--- src/rtl/z80_block_cp_sequencer.sv ---
// z80_block_cp_sequencer: sequences CPI/CPD/CPIR/CPDR (read at HL, extended T-cycles, optional repeat penalty)
// Optional abort input when Z80_BLOCK_CP_ABORT_EN is defined.
module z80_block_cp_sequencer #(
  parameter int EXT_CYCLES = 5,
  parameter int REP_CYCLES = 5
) (
  input  logic        clk,
  input  logic        reset,
  input  logic        start,
  input  logic        op_dec,
  input  logic        op_rep,
  input  logic [7:0]  reg_a_in,
  input  logic [7:0]  reg_f_in,
  input  logic [15:0] reg_bc_in,
  input  logic [15:0] reg_hl_in,
  input  logic [15:0] reg_ip_in,
`ifdef Z80_BLOCK_CP_ABORT_EN
  input  logic        abort,
`endif
  output logic        mem_rd_req,
  output logic [15:0] mem_raddr,
  input  logic        mem_rd_ack,
  input  logic [7:0]  mem_rdata,
  output logic        busy,
  output logic        done,
  output logic [7:0]  reg_f_out,
  output logic [15:0] reg_bc_out,
  output logic [15:0] reg_hl_out,
  output logic [15:0] reg_ip_out
);
  typedef enum logic [2:0] {IDLE, READ, EXT, REP, DONE} state_t;
  state_t      state;
  logic [7:0]  a_r, f_r, res_f, d;
  logic [15:0] bc_r, hl_r, ip_r, res_bc, res_hl, res_ip, bc_m1;
  logic        dec_r, rep_r, take_r, z, v, h, abort_i;
  logic [3:0]  cnt;
`ifdef Z80_BLOCK_CP_ABORT_EN
  assign abort_i = abort;
`else
  assign abort_i = 1'b0;
`endif
  assign d     = a_r - mem_rdata;
  assign bc_m1 = bc_r - 16'd1;
  assign z     = (d == 8'd0);
  assign v     = (bc_m1 != 16'd0);
  assign h     = (a_r[3:0] < mem_rdata[3:0]);
  always_ff @(posedge clk) begin
    if (reset) begin
      state      <= IDLE;
      busy       <= 1'b0;
      done       <= 1'b0;
      mem_rd_req <= 1'b0;
      mem_raddr  <= '0;
      reg_f_out  <= '0;
      reg_bc_out <= '0;
      reg_hl_out <= '0;
      reg_ip_out <= '0;
      a_r        <= '0;
      f_r        <= '0;
      bc_r       <= '0;
      hl_r       <= '0;
      ip_r       <= '0;
      dec_r      <= 1'b0;
      rep_r      <= 1'b0;
      take_r     <= 1'b0;
      cnt        <= '0;
      res_f      <= '0;
      res_bc     <= '0;
      res_hl     <= '0;
      res_ip     <= '0;
    end else if (abort_i && (state == READ || state == EXT || state == REP)) begin
      state      <= IDLE;
      busy       <= 1'b0;
      mem_rd_req <= 1'b0;
    end else begin
      case (state)
        IDLE: if (start) begin
          a_r        <= reg_a_in;
          f_r        <= reg_f_in;
          bc_r       <= reg_bc_in;
          hl_r       <= reg_hl_in;
          ip_r       <= reg_ip_in;
          dec_r      <= op_dec;
          rep_r      <= op_rep;
          mem_raddr  <= reg_hl_in;
          mem_rd_req <= 1'b1;
          busy       <= 1'b1;
          state      <= READ;
        end
        READ: if (mem_rd_ack) begin
          mem_rd_req <= 1'b0;
          res_f      <= {d[7], z, f_r[5], h, f_r[3], v, 1'b1, f_r[0]};
          res_bc     <= bc_m1;
          res_hl     <= dec_r ? hl_r - 16'd1 : hl_r + 16'd1;
          take_r     <= rep_r && v && !z;
          res_ip     <= (rep_r && v && !z) ? ip_r : ip_r + 16'd2;
          cnt        <= '0;
          state      <= EXT;
        end
        EXT: begin
          cnt <= cnt + 4'd1;
          if (cnt == 4'(EXT_CYCLES - 1)) begin
            cnt        <= '0;
            state      <= take_r ? REP : DONE;
            done       <= !take_r;
            reg_f_out  <= take_r ? reg_f_out : res_f;
            reg_bc_out <= take_r ? reg_bc_out : res_bc;
            reg_hl_out <= take_r ? reg_hl_out : res_hl;
            reg_ip_out <= take_r ? reg_ip_out : res_ip;
          end
        end
        REP: begin
          cnt <= cnt + 4'd1;
          if (cnt == 4'(REP_CYCLES - 1)) begin
            cnt        <= '0;
            state      <= DONE;
            done       <= 1'b1;
            reg_f_out  <= res_f;
            reg_bc_out <= res_bc;
            reg_hl_out <= res_hl;
            reg_ip_out <= res_ip;
          end
        end
        DONE: begin
          done  <= 1'b0;
          busy  <= 1'b0;
          state <= IDLE;
        end
        default: state <= IDLE;
      endcase
    end
  end
endmodule
--- config.mk ---
export PLATFORM = asap7
export DESIGN_NAME = z80_block_cp_sequencer
export DESIGN_NICKNAME = d
export VERILOG_FILES = /design/src/rtl/z80_block_cp_sequencer.sv
export SDC_FILE = /design/constraint.sdc
export NUM_CORES = 1
export LEC_CHECK = 0
export ABC_AREA = 1
export BUFFER_PORTS_ARGS = -buffer_cell BUFx2_ASAP7_75t_R
export CORE_MARGIN = 1
export CORE_UTILIZATION = 52
export CORNER = TC
export DETAILED_ROUTE_END_ITERATION = 8
export MAX_ROUTING_LAYER = M5
export PLACE_DENSITY = 0.85
export SLEW_MARGIN = 30
export SYNTH_ARGS = -nofsm -noshare
export SYNTH_HDL_FRONTEND = slang
export SYNTH_SLANG_ARGS = --single-unit
--- constraint.sdc ---
# times in ps, capacitances in fF
create_clock -name clk -period 360 [get_ports clk]
set_clock_uncertainty 20 [all_clocks]
set_input_delay 72 -clock clk [delete_from_list [all_inputs] [get_ports clk]]
set_output_delay 72 -clock clk [all_outputs]
set_load 0.5 [all_outputs]
--- asap7_excerpts/config.mk ---
# From asap7/config.mk (excerpt)
# The design's config.mk overrides what is set with ?=.
export DONT_USE_CELLS          = *x1p*_ASAP7* *xp*_ASAP7*
export DONT_USE_CELLS          += SDF* ICG*
export IO_PLACER_H             ?= M4
export IO_PLACER_V             ?= M5
export PLACE_DENSITY ?= 0.60
export MIN_ROUTING_LAYER       ?= M2
export MIN_CLK_ROUTING_LAYER   ?= M4
export MAX_ROUTING_LAYER       ?= M7
--- asap7_excerpts/tech.lef ---
# From asap7/lef/asap7_tech_1x_201209.lef (excerpt)
LAYER M2
  TYPE ROUTING ;
  DIRECTION HORIZONTAL ;
  WIDTH 0.018 ;
  PITCH 0.045 0.036 ;
END M2
LAYER M3
  TYPE ROUTING ;
  DIRECTION VERTICAL ;
  PITCH 0.036 ;
  WIDTH 0.018 ;
END M3
LAYER M4
  TYPE ROUTING ;
  DIRECTION HORIZONTAL ;
  PITCH 0.048 ;
  WIDTH 0.024 ;
END M4
LAYER M5
  TYPE ROUTING ;
  DIRECTION VERTICAL ;
  PITCH 0.048 ;
  WIDTH 0.024 ;
END M5
LAYER M6
  TYPE ROUTING ;
  DIRECTION HORIZONTAL ;
  PITCH 0.064 ;
  WIDTH 0.032 ;
END M6
LAYER M7
  TYPE ROUTING ;
  DIRECTION VERTICAL ;
  PITCH 0.064 ;
  WIDTH 0.032 ;
  TYPE ROUTING ;
  DIRECTION VERTICAL ;
END M7
# From asap7/lef/asap7sc7p5t_28_R_1x_220121a.lef (excerpt)
SITE asap7sc7p5t
  CLASS CORE ;
  SIZE 0.054 BY 0.270 ;
END asap7sc7p5t
--- asap7_excerpts/setRC.tcl ---
# From asap7/setRC.tcl (excerpt)
# Resistance in kohm and capacitance in fF, per um of wire. Final timing uses extracted values instead.
set_layer_rc -layer M2 -resistance 4.62311E-02 -capacitance 1.84542E-01
set_layer_rc -layer M3 -resistance 3.63251E-02 -capacitance 1.53955E-01
set_layer_rc -layer M4 -resistance 2.03083E-02 -capacitance 1.89434E-01
set_layer_rc -layer M5 -resistance 1.93005E-02 -capacitance 1.71593E-01
set_layer_rc -layer M6 -resistance 1.18619E-02 -capacitance 1.76146E-01
set_layer_rc -layer M7 -resistance 1.25311E-02 -capacitance 1.47030E-01
set_wire_rc -signal -resistance 3.23151E-02 -capacitance 1.73323E-01
set_wire_rc -clock -resistance 5.13971E-02 -capacitance 1.44549E-01
--- asap7_excerpts/cells.lib ---
/* An excerpt, not the whole library; the values are those that the flow read. Cells: for some kinds
   of gate, the type with the most instances after synthesis (run 1). It also covers part of the
   worst setup path after synthesis (run 1). Some of that path's arcs have their delay table, with
   only the index points near the path's slews and loads. The other tables are samples, cut to their
   first index points. All files have the units and conditions of the first. Other cells, attributes
   and tables are omitted. */
/* asap7/lib/NLDM/asap7sc7p5t_INVBUF_RVT_TT_nldm_220122.lib.gz */
library (asap7sc7p5t_INVBUF_RVT_TT_nldm_211120) {
  delay_model : table_lookup;
  capacitive_load_unit (1,ff);
  leakage_power_unit : "1pW";
  time_unit : "1ps";
  voltage_unit : "1V";
  nom_temperature : 25;
  nom_voltage : 0.7;
  operating_conditions (PVT_0P7V_25C) {
    process : 1;
    temperature : 25;
    voltage : 0.7;
  }
  lu_table_template (delay_template_7x7_x1) {
    variable_1 : input_net_transition;
    variable_2 : total_output_net_capacitance;
  }
  cell (BUFx6f_ASAP7_75t_R) {
    area : 0.1458;
    pin (Y) {
      direction : output;
      function : "A";
      timing () {
        related_pin : "A";
        timing_sense : positive_unate;
        timing_type : combinational;
        cell_rise (delay_template_7x7_x1) {
          index_1 ("40, 80");
          index_2 ("5.76, 11.52, 23.04");
          values ( \
            "27.1907, 31.4782, 39.4574", \
            "34.1041, 38.4662, 46.4557" \
          );
        }
      }
    }
    pin (A) {
      direction : input;
      capacitance : 1.20287;
    }
  }
  cell (INVx1_ASAP7_75t_R) {
    area : 0.04374;
    leakage_power () {
      value : 51.1588;
    }
    pin (Y) {
      direction : output;
      function : "!A";
      timing () {
        related_pin : "A";
        timing_sense : negative_unate;
        timing_type : combinational;
        cell_fall (delay_template_7x7_x1) {
          index_1 ("5, 10");
          index_2 ("0.72, 1.44, 2.88");
          values ( \
            "6.00518, 8.39622, 13.0781", \
            "7.71302, 10.1596, 14.8368" \
          );
        }
      }
    }
    pin (A) {
      direction : input;
      capacitance : 0.619928;
    }
  }
}
/* asap7/lib/NLDM/asap7sc7p5t_OA_RVT_TT_nldm_211120.lib.gz */
library (asap7sc7p5t_OA_RVT_TT_nldm_211120) {
  lu_table_template (delay_template_7x7_x1) {
    variable_1 : input_net_transition;
    variable_2 : total_output_net_capacitance;
  }
  power_lut_template (power_template_7x7_x1) {
    variable_1 : input_transition_time;
    variable_2 : total_output_net_capacitance;
  }
  cell (OA21x2_ASAP7_75t_R) {
    area : 0.10206;
    leakage_power () {
      value : 177.822;
    }
    pin (Y) {
      direction : output;
      function : "(A1 * B) + (A2 * B)";
      internal_power () {
        related_pin : "B";
        when : "(!A1 * A2)";
        rise_power (power_template_7x7_x1) {
          index_1 ("5, 10");
          index_2 ("1.44, 2.88");
          values ( \
            "0.171632, 0.179926", \
            "0.167973, 0.176017" \
          );
        }
      }
    }
    pin (A1) {
      direction : input;
      capacitance : 0.554684;
    }
    pin (A2) {
      direction : input;
      capacitance : 0.584891;
    }
    pin (B) {
      direction : input;
      capacitance : 0.572654;
    }
  }
  cell (OAI21x1_ASAP7_75t_R) {
    area : 0.11664;
    pin (Y) {
      direction : output;
      function : "(!A1 * !A2) + (!B)";
      timing () {
        related_pin : "A1";
        timing_sense : negative_unate;
        timing_type : combinational;
        cell_rise (delay_template_7x7_x1) {
          index_1 ("10, 20, 40, 80");
          index_2 ("0.72, 1.44, 2.88");
          values ( \
            "11.8486, 14.727, 20.4185", \
            "14.9952, 18.023, 23.7343", \
            "19.4931, 23.4895, 30.292", \
            "25.6414, 30.8957, 39.9554" \
          );
        }
      }
    }
    pin (A1) {
      direction : input;
      capacitance : 1.1124;
    }
    pin (A2) {
      direction : input;
      capacitance : 0.952497;
    }
    pin (B) {
      direction : input;
      capacitance : 1.25069;
    }
  }
}
/* asap7/lib/NLDM/asap7sc7p5t_SEQ_RVT_TT_nldm_220123.lib */
library (asap7sc7p5t_SEQ_RVT_TT_nldm_220123) {
  lu_table_template (delay_template_7x7) {
    variable_1 : input_net_transition;
    variable_2 : total_output_net_capacitance;
  }
  power_lut_template (passive_power_template_7x1) {
    variable_1 : input_transition_time;
  }
  cell (DFFHQNx1_ASAP7_75t_R) {
    area : 0.2916;
    leakage_power () {
      value : 229.737;
    }
    pin (QN) {
      direction : output;
      function : "IQN";
      timing () {
        related_pin : "CLK";
        timing_sense : non_unate;
        timing_type : rising_edge;
        cell_fall (delay_template_7x7) {
          index_1 ("5, 10");
          index_2 ("1.44, 2.88, 5.76");
          values ( \
            "50.6291, 58.9449, 71.3712", \
            "52.3665, 60.6831, 73.1098" \
          );
        }
      }
    }
    pin (CLK) {
      direction : input;
      capacitance : 0.474736;
      internal_power () {
        when : "(!D * !QN)";
        fall_power (passive_power_template_7x1) {
          index_1 ("5, 10, 20");
          values ( \
            "0.573837, 0.570405, 0.564506" \
          );
        }
      }
    }
    pin (D) {
      direction : input;
      capacitance : 0.558822;
    }
    ff (IQN,IQNN) {
      clocked_on : "CLK";
      next_state : "!D";
    }
  }
}
/* asap7/lib/NLDM/asap7sc7p5t_SIMPLE_RVT_TT_nldm_211120.lib.gz */
library (asap7sc7p5t_SIMPLE_RVT_TT_nldm_211120) {
  lu_table_template (delay_template_7x7_x1) {
    variable_1 : input_net_transition;
    variable_2 : total_output_net_capacitance;
  }
  cell (NAND2x1_ASAP7_75t_R) {
    area : 0.08748;
    leakage_power () {
      value : 91.2355;
    }
    pin (Y) {
      direction : output;
      function : "(!A) + (!B)";
    }
    pin (A) {
      direction : input;
      capacitance : 0.990183;
    }
    pin (B) {
      direction : input;
      capacitance : 0.990331;
    }
  }
  cell (NAND2x2_ASAP7_75t_R) {
    area : 0.1458;
    pin (Y) {
      direction : output;
      function : "(!A) + (!B)";
      timing () {
        related_pin : "B";
        timing_sense : negative_unate;
        timing_type : combinational;
        cell_rise (delay_template_7x7_x1) {
          index_1 ("10, 20, 40, 80");
          index_2 ("1.44, 2.88, 5.76, 11.52, 23.04");
          values ( \
            "10.295, 13.3457, 19.2224, 30.8196, 53.7091", \
            "13.4508, 16.9193, 22.8014, 34.3481, 57.3793", \
            "17.9853, 22.6464, 30.0821, 42.0118, 64.8345", \
            "24.4276, 30.8978, 40.9095, 56.0028, 79.8764" \
          );
        }
      }
    }
    pin (A) {
      direction : input;
      capacitance : 1.92205;
    }
    pin (B) {
      direction : input;
      capacitance : 2.03952;
    }
  }
  cell (NOR2x2_ASAP7_75t_R) {
    area : 0.1458;
    pin (Y) {
      direction : output;
      function : "(!A * !B)";
      timing () {
        related_pin : "A";
        timing_sense : negative_unate;
        timing_type : combinational;
        cell_fall (delay_template_7x7_x1) {
          index_1 ("10, 20, 40");
          index_2 ("5.76, 11.52, 23.04");
          values ( \
            "17.7242, 27.2258, 45.9804", \
            "21.2654, 30.7164, 49.3939", \
            "27.9938, 37.7915, 56.8479" \
          );
        }
      }
    }
    pin (A) {
      direction : input;
      capacitance : 1.93079;
    }
    pin (B) {
      direction : input;
      capacitance : 2.05083;
    }
  }
}
# Word level (Yosys, flattened, before mapping)
# Cells that the tools add are included.
# totals
register_bits,187
latch_bits,0
ram_bits,0
rom_bits,0
inputBits,78
out_inout_bits,75
word_cells,93
mem_count,0
# op_classes
add_sub_neg,6
mul,0
div_mod_pow,0
order_cmp,1
n_eq_ne,10
n_shift,0
muxes,34
n_bitwise,0
n_reduce_logical,21
# ops
operator,count
$mux W16,11
$pmux W16 S2,3
$sub A16 B1 Y16 const B,2
$mux W8,3
$add A16 B1 Y16 const B,1
$add A16 B2 Y16 const B,1
$pmux W8 S2,1
$reduce_bool A16 Y1,1
$mux W3,5
$pmux W3 S4,1
$logic_not A8 Y1,1
$mux W4,2
$pmux W4 S2,1
$reduce_and A2 Y1,4
$reduce_and A4 Y1,2
$reduce_bool A2 Y1,4
$sub A8 B8 Y8,1
$eq A3 B2 Y1 const B,2
$ne A2 B2 Y1 const B,3
$reduce_and A3 Y1,2
$add A4 B1 Y4 const B,1
$eq A4 B3 Y1 const B,1
$lt A4 B4 Y1,1
$mux W1,4
other kinds (10),14

# Depth between registers and ports, before layout
# Gate-level depths: netlist (run 1).
# logic_depth
depth_word,5
depth_mapped,14
ltp_nobuf,13

# Worst setup path after synthesis (run 1)
# No wires, ideal clock.
# synth_path
path_type,flip-flop to flip-flop
startpoint,register bc_r[0]
endpoint,register res_ip[4]
setup_ps,21.0
arrival_time_ps,338.6
path_slack_ps,-19.5
stages_incl_launch_ff,13
path_buffers,1
cell_sequence,DFFHQNx1 NAND2x2 NOR2x2 NAND2x2 NOR3x2 XOR2x2 INVx1 NOR2x1 NAND2x2 NAND2x2 BUFx6f NOR2x1 OAI21x1
# synth_between
elab_chain_cells,5
# synth_lines
item,line,rtl
"start, declared",34,"logic [15:0] bc_r, hl_r, ip_r, res_bc, res_hl, res_ip, bc_m1;"
"start signal, assigned",80,bc_r <= reg_bc_in;
$sub A16 B1 Y16,43,assign bc_m1 = bc_r - 16'd1;
$reduce_bool A16 Y1,45,assign v = (bc_m1 != 16'd0);
$logic_and A1 B1 Y1 (2 in series),96,res_ip <= (rep_r && v && !z) ? ip_r : ip_r + 16'd2;
$mux W16,96,
"end signal, assigned",96,
"end, declared",34,
# Every way passes these cells.
# A chain may end at the register's enable or synchronous reset.

# Final worst setup path (run 1)
# layout_path
startpoint,register bc_r[3]
endpoint,register res_ip[3]
# The elaborated chain is that of the path after synthesis.

# The excerpt's cells in the synthesized netlist (run 1)
# synth_cell_usage
cell_type,count,total_area_um2
OA21x2,191,19.493
DFFHQNx1,184,53.654
INVx1,184,8.048
NAND2x1,72,6.299
OAI21x1,37,4.316
NAND2x2,5,0.729
BUFx6f,1,0.146
NOR2x2,1,0.146
types not in the excerpt (27),355,38.783
total,1030,131.614

# Worst setup path after synthesis (run 1), arc by arc
# No wires, ideal clock.
# synth_path_start
path_type,flip-flop to flip-flop
launch_clk_at_ps,0.0
# synth_path_arcs
cell_type,pins,edge_in_out,in_slew_ps,fanout,output_load_fF,arc_delay_ps,t_out_ps
DFFHQNx1,CLK->QN,rise->fall,0.0,5,4.34,63.5,63.5
NAND2x2,A->Y,fall->rise,44.1,3,4.02,29.0,92.5
NOR2x2,A->Y,rise->fall,31.9,8,9.33,31.2,123.8
NAND2x2,B->Y,fall->rise,40.0,1,2.50,21.4,145.2
NOR3x2,B->Y,rise->fall,25.5,4,4.54,22.9,168.0
XOR2x2,A->Y,fall->rise,29.8,1,0.62,37.5,205.5
INVx1,A->Y,rise->fall,9.6,2,1.39,9.9,215.4
NOR2x1,A->Y,fall->rise,11.8,1,1.92,16.3,231.7
NAND2x2,A->Y,rise->fall,22.2,6,5.91,18.2,249.9
NAND2x2,B->Y,fall->rise,24.2,9,8.27,29.4,279.3
BUFx6f,A->Y,rise->rise,49.0,10,9.70,31.7,311.0
NOR2x1,B->Y,rise->fall,19.5,1,1.10,13.2,324.2
OAI21x1,A1->Y,fall->rise,20.3,1,0.56,14.4,338.6
# synth_path_end
arrival_time_ps,338.6
required_time_ps,319.0
path_slack_ps,-19.5

==> impl_metrics.json, run 1 <==
{
  "ys_seq_area_frac": 0.408,
  "grt_use_m2": 0.231,
  "m4_usage": 0.0247,
  "arrival_ps": 414,
  "clk_path_buf_depth": 2,
  "cp.required_ps": 409,
  "start_util": 0.529,
  "dpl.hpwl_um": 1850,
  "grt.total_usage": 0.129,
  "dr.pass1.iters": 4,
  "final_cell_count_no_fill": 1386,
  "coreArea_um2": 249,
  "synthCells": 1030,
  "post-route-drc-count": 0,
  "synth.avg_cell_area_um2": 0.128,
  "ant_nets": 0,
  "avgRoutedWirePerCell_um": 1.85,
  "yosys-top-cells-count": "191 x OA21x2, 184 x DFFHQNx1, 184 x INVx1",
  "maxCapViolations": 0,
  "synth_async_sr_flop_share": 0,
  "grt_overflow_total": 0,
  "crit_chain": "NAND2x2 -> NOR2x2 -> NAND2x2 -> XOR2x1 -> NOR2x1 -> NAND3x1 -> NOR2x1 -> NAND2x2 -> NAND2x2 -> BUFx6f -> AND2x4 -> OAI21x1",
  "diodes": 0,
  "busiest_layer": "M2",
  "synth_largest_area_cell": "DFFHQNx1",
  "crit_path_end_kind": "flip-flop",
  "hold_path.class": "in -> reg",
  "cts_tree": "built",
  "rsz0062_at_grt": "true",
  "gp_congestion": 0.601,
  "criticalPathCategory": "reg -> reg",
  "fp.dieH_um": 17.9,
  "path_max_fanout": 8,
  "syn_nets": 1109,
  "cts_max_level": 4,
  "routed_via_density": 6.72,
  "netlist_area_um2": 132,
  "clock_latency_ps": 87,
  "finalWirelength_um": 2560,
  "cts_root_buffer": "BUFx4",
  "fillers": 1225,
  "rows": 58,
  "violations": "negative setup slack",
  "use_m3": 0.198,
  "grt_first_pass_wirelength_um": 4190,
  "synthFlopType": "DFFHQNx1",
  "slowest_delay_ps": 62,
  "hold_violations": 0,
  "cellLeakagePower_nw": 151,
  "drive_gt1_frac": 0.462,
  "portBuffers": 147,
  "dpl.cell_count": 1285,
  "grt_pass1_vias": 8787,
  "fmax_ghz": 2.74,
  "fin_tns_setup_ps": -19.8,
  "synth.area.top_cells": "DFFHQNx1 41%, OA21x2 15%, INVx1 6.1%",
  "cp_slowest_cell": "DFFHQNx1",
  "slew_headroom": 0.314,
  "area_growth_pct": 20.1,
  "run_status": "complete, but fails checks",
  "worstMarginPinSlew_ps": 220,
  "p_per_area_mw_per_mm2": 14200,
  "post-route-period-util": 1.01,
  "die_area_um2": 321,
  "ys_types": 35,
  "period_needed_ps": 365,
  "ioPinCount": 153,
  "yosys_warnings": 1,
  "vias": 9314,
  "grt_start_max_net_pins": 120,
  "synth_top_area_frac": 0.408,
  "setup_viol": 8,
  "die_w_um": 17.9,
  "synth_most_common_cell": "OA21x2",
  "ys_ff_latch": 184,
  "cp_common_cell": "NAND2x2",
  "start_kind": "flip-flop",
  "dr.first_iter.drc_count": 154,
  "cts_made_buffers": 17,
  "cts_sinks": 184,
  "clk_pin_slew_ps": 19,
  "setup_slack_ps": -5.12,
  "nNetsFinal": 1336,
  "ir_drop_uv": 4830,
  "final-max-slew-violation-count": 0
}
[worst max-delay path, delay by kind of cell, from the launching register on]
family                    cells  cell delay (ps)
AOI/OAI and AO/OA             1               11
buffers and inverters         1               28
xor gates and xnor gates      1               28
DFF                           1               62
and+or+nand+nor               9              196
[kinds of logic (layout without fill, tap and decap cells)]
family                   count (synthesis)  count (layout)  synth area share
AO/OA/AOI/OAI                          375             375             0.305
XOR/XNOR                                51              51            0.0624
adder cells (fa/ha/maj)                  1               1           0.00155
buffers and inverters                  240             480            0.0927
flip-flops                             184             184             0.408
AND/OR/NAND/NOR                        179             179             0.130
[metal layers]
layer	wire [µm]	up-vias
M7	0	-
M6	0	0
M5	91	0
M4	193	110
M3	1230	452
M2	1040	4971
M1	-	3781
[per-stage QoR]
step / hold WS [ps] / area [µm²] / utilization / power [mW] / setup slack [ps]
floorplan: 29.0 / 132 / - / 1.58 / -17.3
global placement: 30.6 / 146 / 0.588 / 1.71 / -9.84
detailed placement: 31.3 / 146 / 0.588 / 1.72 / -13.2
CTS: 2.74 / 158 / 0.635 / 2.25 / -3.26
global route: 0.0382 / 158 / 0.636 / 2.31 / -15.5
finish: 3.84 / 158 / 0.636 / 2.25 / -5.12
[worst paths after layout]
check / slack (ps) / cells past startpoint / to / start
max: -5 / 12 / res_ip[3]$_SDFFE_PP0P_ / bc_r[3]$_SDFFE_PP0P_
min: 4 / 3 / bc_r[13]$_SDFFE_PP0P_ / reg_bc_in[13]
max reg2reg: -5 / 12 / res_ip[3]$_SDFFE_PP0P_ / bc_r[3]$_SDFFE_PP0P_
min reg2reg: 31 / 1 / res_hl[1]$_SDFFE_PP0P_ / res_hl[1]$_SDFFE_PP0P_
[layout make-up]
cell class / instances / area [µm²] / area share
Clock buffer: 21 / 4.20 / 0.0266
Clock inverter: 11 / 2.08 / 0.0132
Inverter: 186 / 8.28 / 0.0524
Multi-Input combinational cell: 606 / 66.0 / 0.418
Sequential cell: 184 / 53.7 / 0.340
Tap cell: 116 / 3.38 / 0.0214
Timing Repair Buffer: 262 / 20.4 / 0.129
[timing repair]
action,4_1_cts,5_1_grt
resized for setup,8,1
setup endpoints to repair,14,16
hold buffers,61,3
gates cloned,1,0
pin swaps,13,12
endpoints found under the hold margin,61,3
setup buffers,4,0
[cell usage in the layout (no fill, tap or decap), types with 3 or more instances in the layout]
master	count
AOI211x1	3
NOR3x1	3
AO21x1	47
NAND2x2	7
DFFHQNx1	183
NOR2x1	42
OAI21x1	37
INVx2	6
XNOR2x2	15
BUFx6f	9
OA211x2	17
CKINVDCx6p67	3
INVx1	178
BUFx2	212
OA21x2	191
OAI22x1	6
AND2x2	15
BUFx3	41
NAND2x1	70
OR3x1	8
NAND3x1	9
BUFx10	17
INVx5	4
AOI21x1	54
AO32x1	5
AND3x1	15
XOR2x2	34
AO22x1	13
INVx3	3
AND4x1	3
[state kept, by name, summed over array words and instances (netlist names)]
register,count
rep_r,1
reg_hl_out,16
done,1
take_r,1
state,3
bc_r,16
f_r,3
res_ip,16
reg_ip_out,16
hl_r,16
res_bc,16
mem_rd_req,1
res_f,8
reg_bc_out,16
res_hl,16
ip_r,16
reg_f_out,8
dec_r,1
busy,1
a_r,8
cnt,4
[power breakdown]
group,total (mW),internal [mW],switching (mW)
Combinational,0.893,0.434,0.460
Clock,0.512,0.262,0.250
Sequential,0.840,0.775,0.0651
Total,2.25,1.47,0.775
(Power assumes the default switching activity.)
==> run 2: changes to the inputs <==
--- a/config.mk
+++ b/config.mk
@@ -12,7 +12,7 @@
 export CORNER = TC
 export DETAILED_ROUTE_END_ITERATION = 8
 export MAX_ROUTING_LAYER = M5
-export PLACE_DENSITY = 0.85
+export PLACE_DENSITY = 0.79
 export SLEW_MARGIN = 30
 export SYNTH_ARGS = -nofsm -noshare
 export SYNTH_HDL_FRONTEND = slang
==> constraint.sdc (replaced) <==
# times in ps, capacitances in fF
create_clock -name clk -period 300 [get_ports clk]
set_clock_uncertainty 20 [all_clocks]
set_input_delay 60 -clock clk [delete_from_list [all_inputs] [get_ports clk]]
set_output_delay 60 -clock clk [all_outputs]
set_load 0.5 [all_outputs]
==> impl_metrics.json, run 2 (synthesis gave the netlist of run 1 again) <==
{
  "setup_viol": 28,
  "finalWirelength_um": 2710,
  "criticalPathCategory": "reg -> reg",
  "dr.pass1.iters": 4,
  "internal-power_mw": 1.88,
  "fillers": 1256,
  "comb_power_share": 0.434,
  "dr.first_iter.drc_count": 155,
  "final-max-slew-violation-count": 0,
  "hold_path.class": "in -> reg",
  "cts_made_buffers": 17,
  "vias": 9842,
  "crit_path_end_kind": "flip-flop",
  "p_clk_frac": 0.211,
  "die_w_um": 17.9,
  "cellLeakagePower_nw": 167,
  "setup_slack_ps": -58.0,
  "rows": 58,
  "ant_nets": 0,
  "maxCapViolations": 0,
  "coreArea_um2": 249,
  "run_status": "complete, but fails checks",
  "post-route-period-util": 1.19,
  "clk_pin_slew_ps": 18,
  "netSwitchingFraction": 0.333,
  "nNetsFinal": 1464,
  "whs_ps": 4.64,
  "p_switching_uw": 939,
  "grt_first_pass_wirelength_um": 4320,
  "hold_violations": 0,
  "gp_congestion": 0.603,
  "ioPinCount": 153,
  "grt.total_usage": 0.133,
  "fin_area_um2": 168,
  "worstMarginPinSlew_ps": 187,
  "fp.dieH_um": 17.9,
  "cp.required_ps": 350,
  "cts_root_buffer": "BUFx4",
  "slew_headroom": 0.415,
  "multi_input_area_um2": 66.2,
  "reg2reg_from": "bc_r[0]$_SDFFE_PP0P_",
  "finalPower_mw": 2.82,
  "cts_sinks": 184,
  "p_seq_frac": 0.355,
  "routed_via_density": 6.50,
  "clk_path_buf_depth": 2,
  "placed_cell_area_um2": 153,
  "grt_overflow_total": 0,
  "start_util": 0.529,
  "start_kind": "flip-flop",
  "period_needed_ps": 358,
  "wl_m4_um": 169,
  "dpl.hpwl_um": 1920,
  "diodes": 0,
  "p_per_area_mw_per_mm2": 16800,
  "area_growth_pct": 27.8,
  "rsz0062_at_grt": "true",
  "cp-startpoint": "bc_r[0]$_SDFFE_PP0P_",
  "portBuffers": 147,
  "cts_max_level": 4,
  "violations": "negative setup slack",
  "worstHoldStart": "reg_bc_in[2]",
  "path_max_fanout": 8,
  "layout_commonest_cell": "BUFx2",
  "grt_pass1_vias": 9118,
  "regArea_um2": 53.7,
  "fin_tns_setup_ps": -1135,
  "fmax_ghz": 2.79,
  "arrival_ps": 408,
  "avgRoutedWirePerCell_um": 1.79,
  "ir_drop_uv": 5380,
  "m2_length_um": 1150,
  "clock_latency_ps": 86,
  "die_area_um2": 321,
  "cts_tree": "built",
  "drive_gt1_frac": 0.513,
  "wl_m3_um": 1300,
  "grt_start_max_net_pins": 120,
  "final_cell_mix": "270 x BUFx2, 191 x OA21x2, 184 x DFFHQNx1",
  "post-route-drc-count": 0
}
run 2: changes by cell type in the layout (fill, tap and decap cells not counted), sizes merged:
cell | previous run | this run
CKINVDC | 4 | 1
INV | 193 | 192
BUF | 283 | 414
run 2: metrics by stage:
stage / worst slack [ps] / instances / utilization
after global routing: -69.8 / 1513 / 0.676
after detailed placement: -58.7 / 1352 / 0.613
final: -58.0 / 1513 / 0.676
after CTS: -55.0 / 1498 / 0.670
after global placement: -53.9 / 1352 / 0.613
after floorplan: -77.3 / 1030 / -
run 2: cell type report:
class / count / area share
timing repair buffer: 390 / 0.186
sequential: 184 / 0.319
clock inverter: 7 / 0.00520
tap: 116 / 0.0201
inverter: 186 / 0.0495
clock buffer: 24 / 0.0270
multi-input combinational: 606 / 0.393
run 2: repair_timing:
item | 4_1_cts | 5_1_grt
setup buffers | 5 | 3
endpoints found under the setup margin | 26 | 84
hold buffers | 110 | 12
hold endpoints to repair | 62 | 12
gates resized for setup | 4 | 12
pin swaps | 3 | 16
gates cloned | 0 | 2
run 2: critical path: stages, from the launching register on:
cell,delay [ps]
DFFHQNx1,62
NAND2x2,23
NOR2x2,30
NAND2x2,26
NOR3x2,22
XOR2x2,33
INVx2,9
NOR2x1,15
NAND2x2,19
NAND2x2,20
BUFx6f,26
AND2x2,21
OAI21x1,11
run 2: path summary, 6_finish.rpt:
kind,endpoint,slack [ps],cells past startpoint
hold / removal,bc_r[2]$_SDFFE_PP0P_,5,3
setup reg to reg,res_ip[7]$_SDFFE_PP0P_,-58,12
hold reg to reg,res_hl[1]$_SDFFE_PP0P_,30,1
setup / recovery,res_ip[7]$_SDFFE_PP0P_,-58,12
run 2: power by group through the flow:
stage | combinational [mW] | sequential [mW] | clock (mW)
after CTS | 1.21 | 1.00 | 0.598
after detailed placement | 1.16 | 1.03 | 0
after global placement | 1.15 | 1.02 | 0
after floorplan | 0.874 | 1.03 | 0
final | 1.22 | 1.00 | 0.596
after global routing | 1.27 | 1.01 | 0.616
run 2: layer usage:
layer	GRT usage	vias to the layer above	share of wire
M1	-	4037	-
M2	0.247	5253	0.43
M3	0.203	445	0.48
M4	0.0192	107	0.062
M5	0.0262	0	0.032
M6	-	0	0
M7	-	-	0
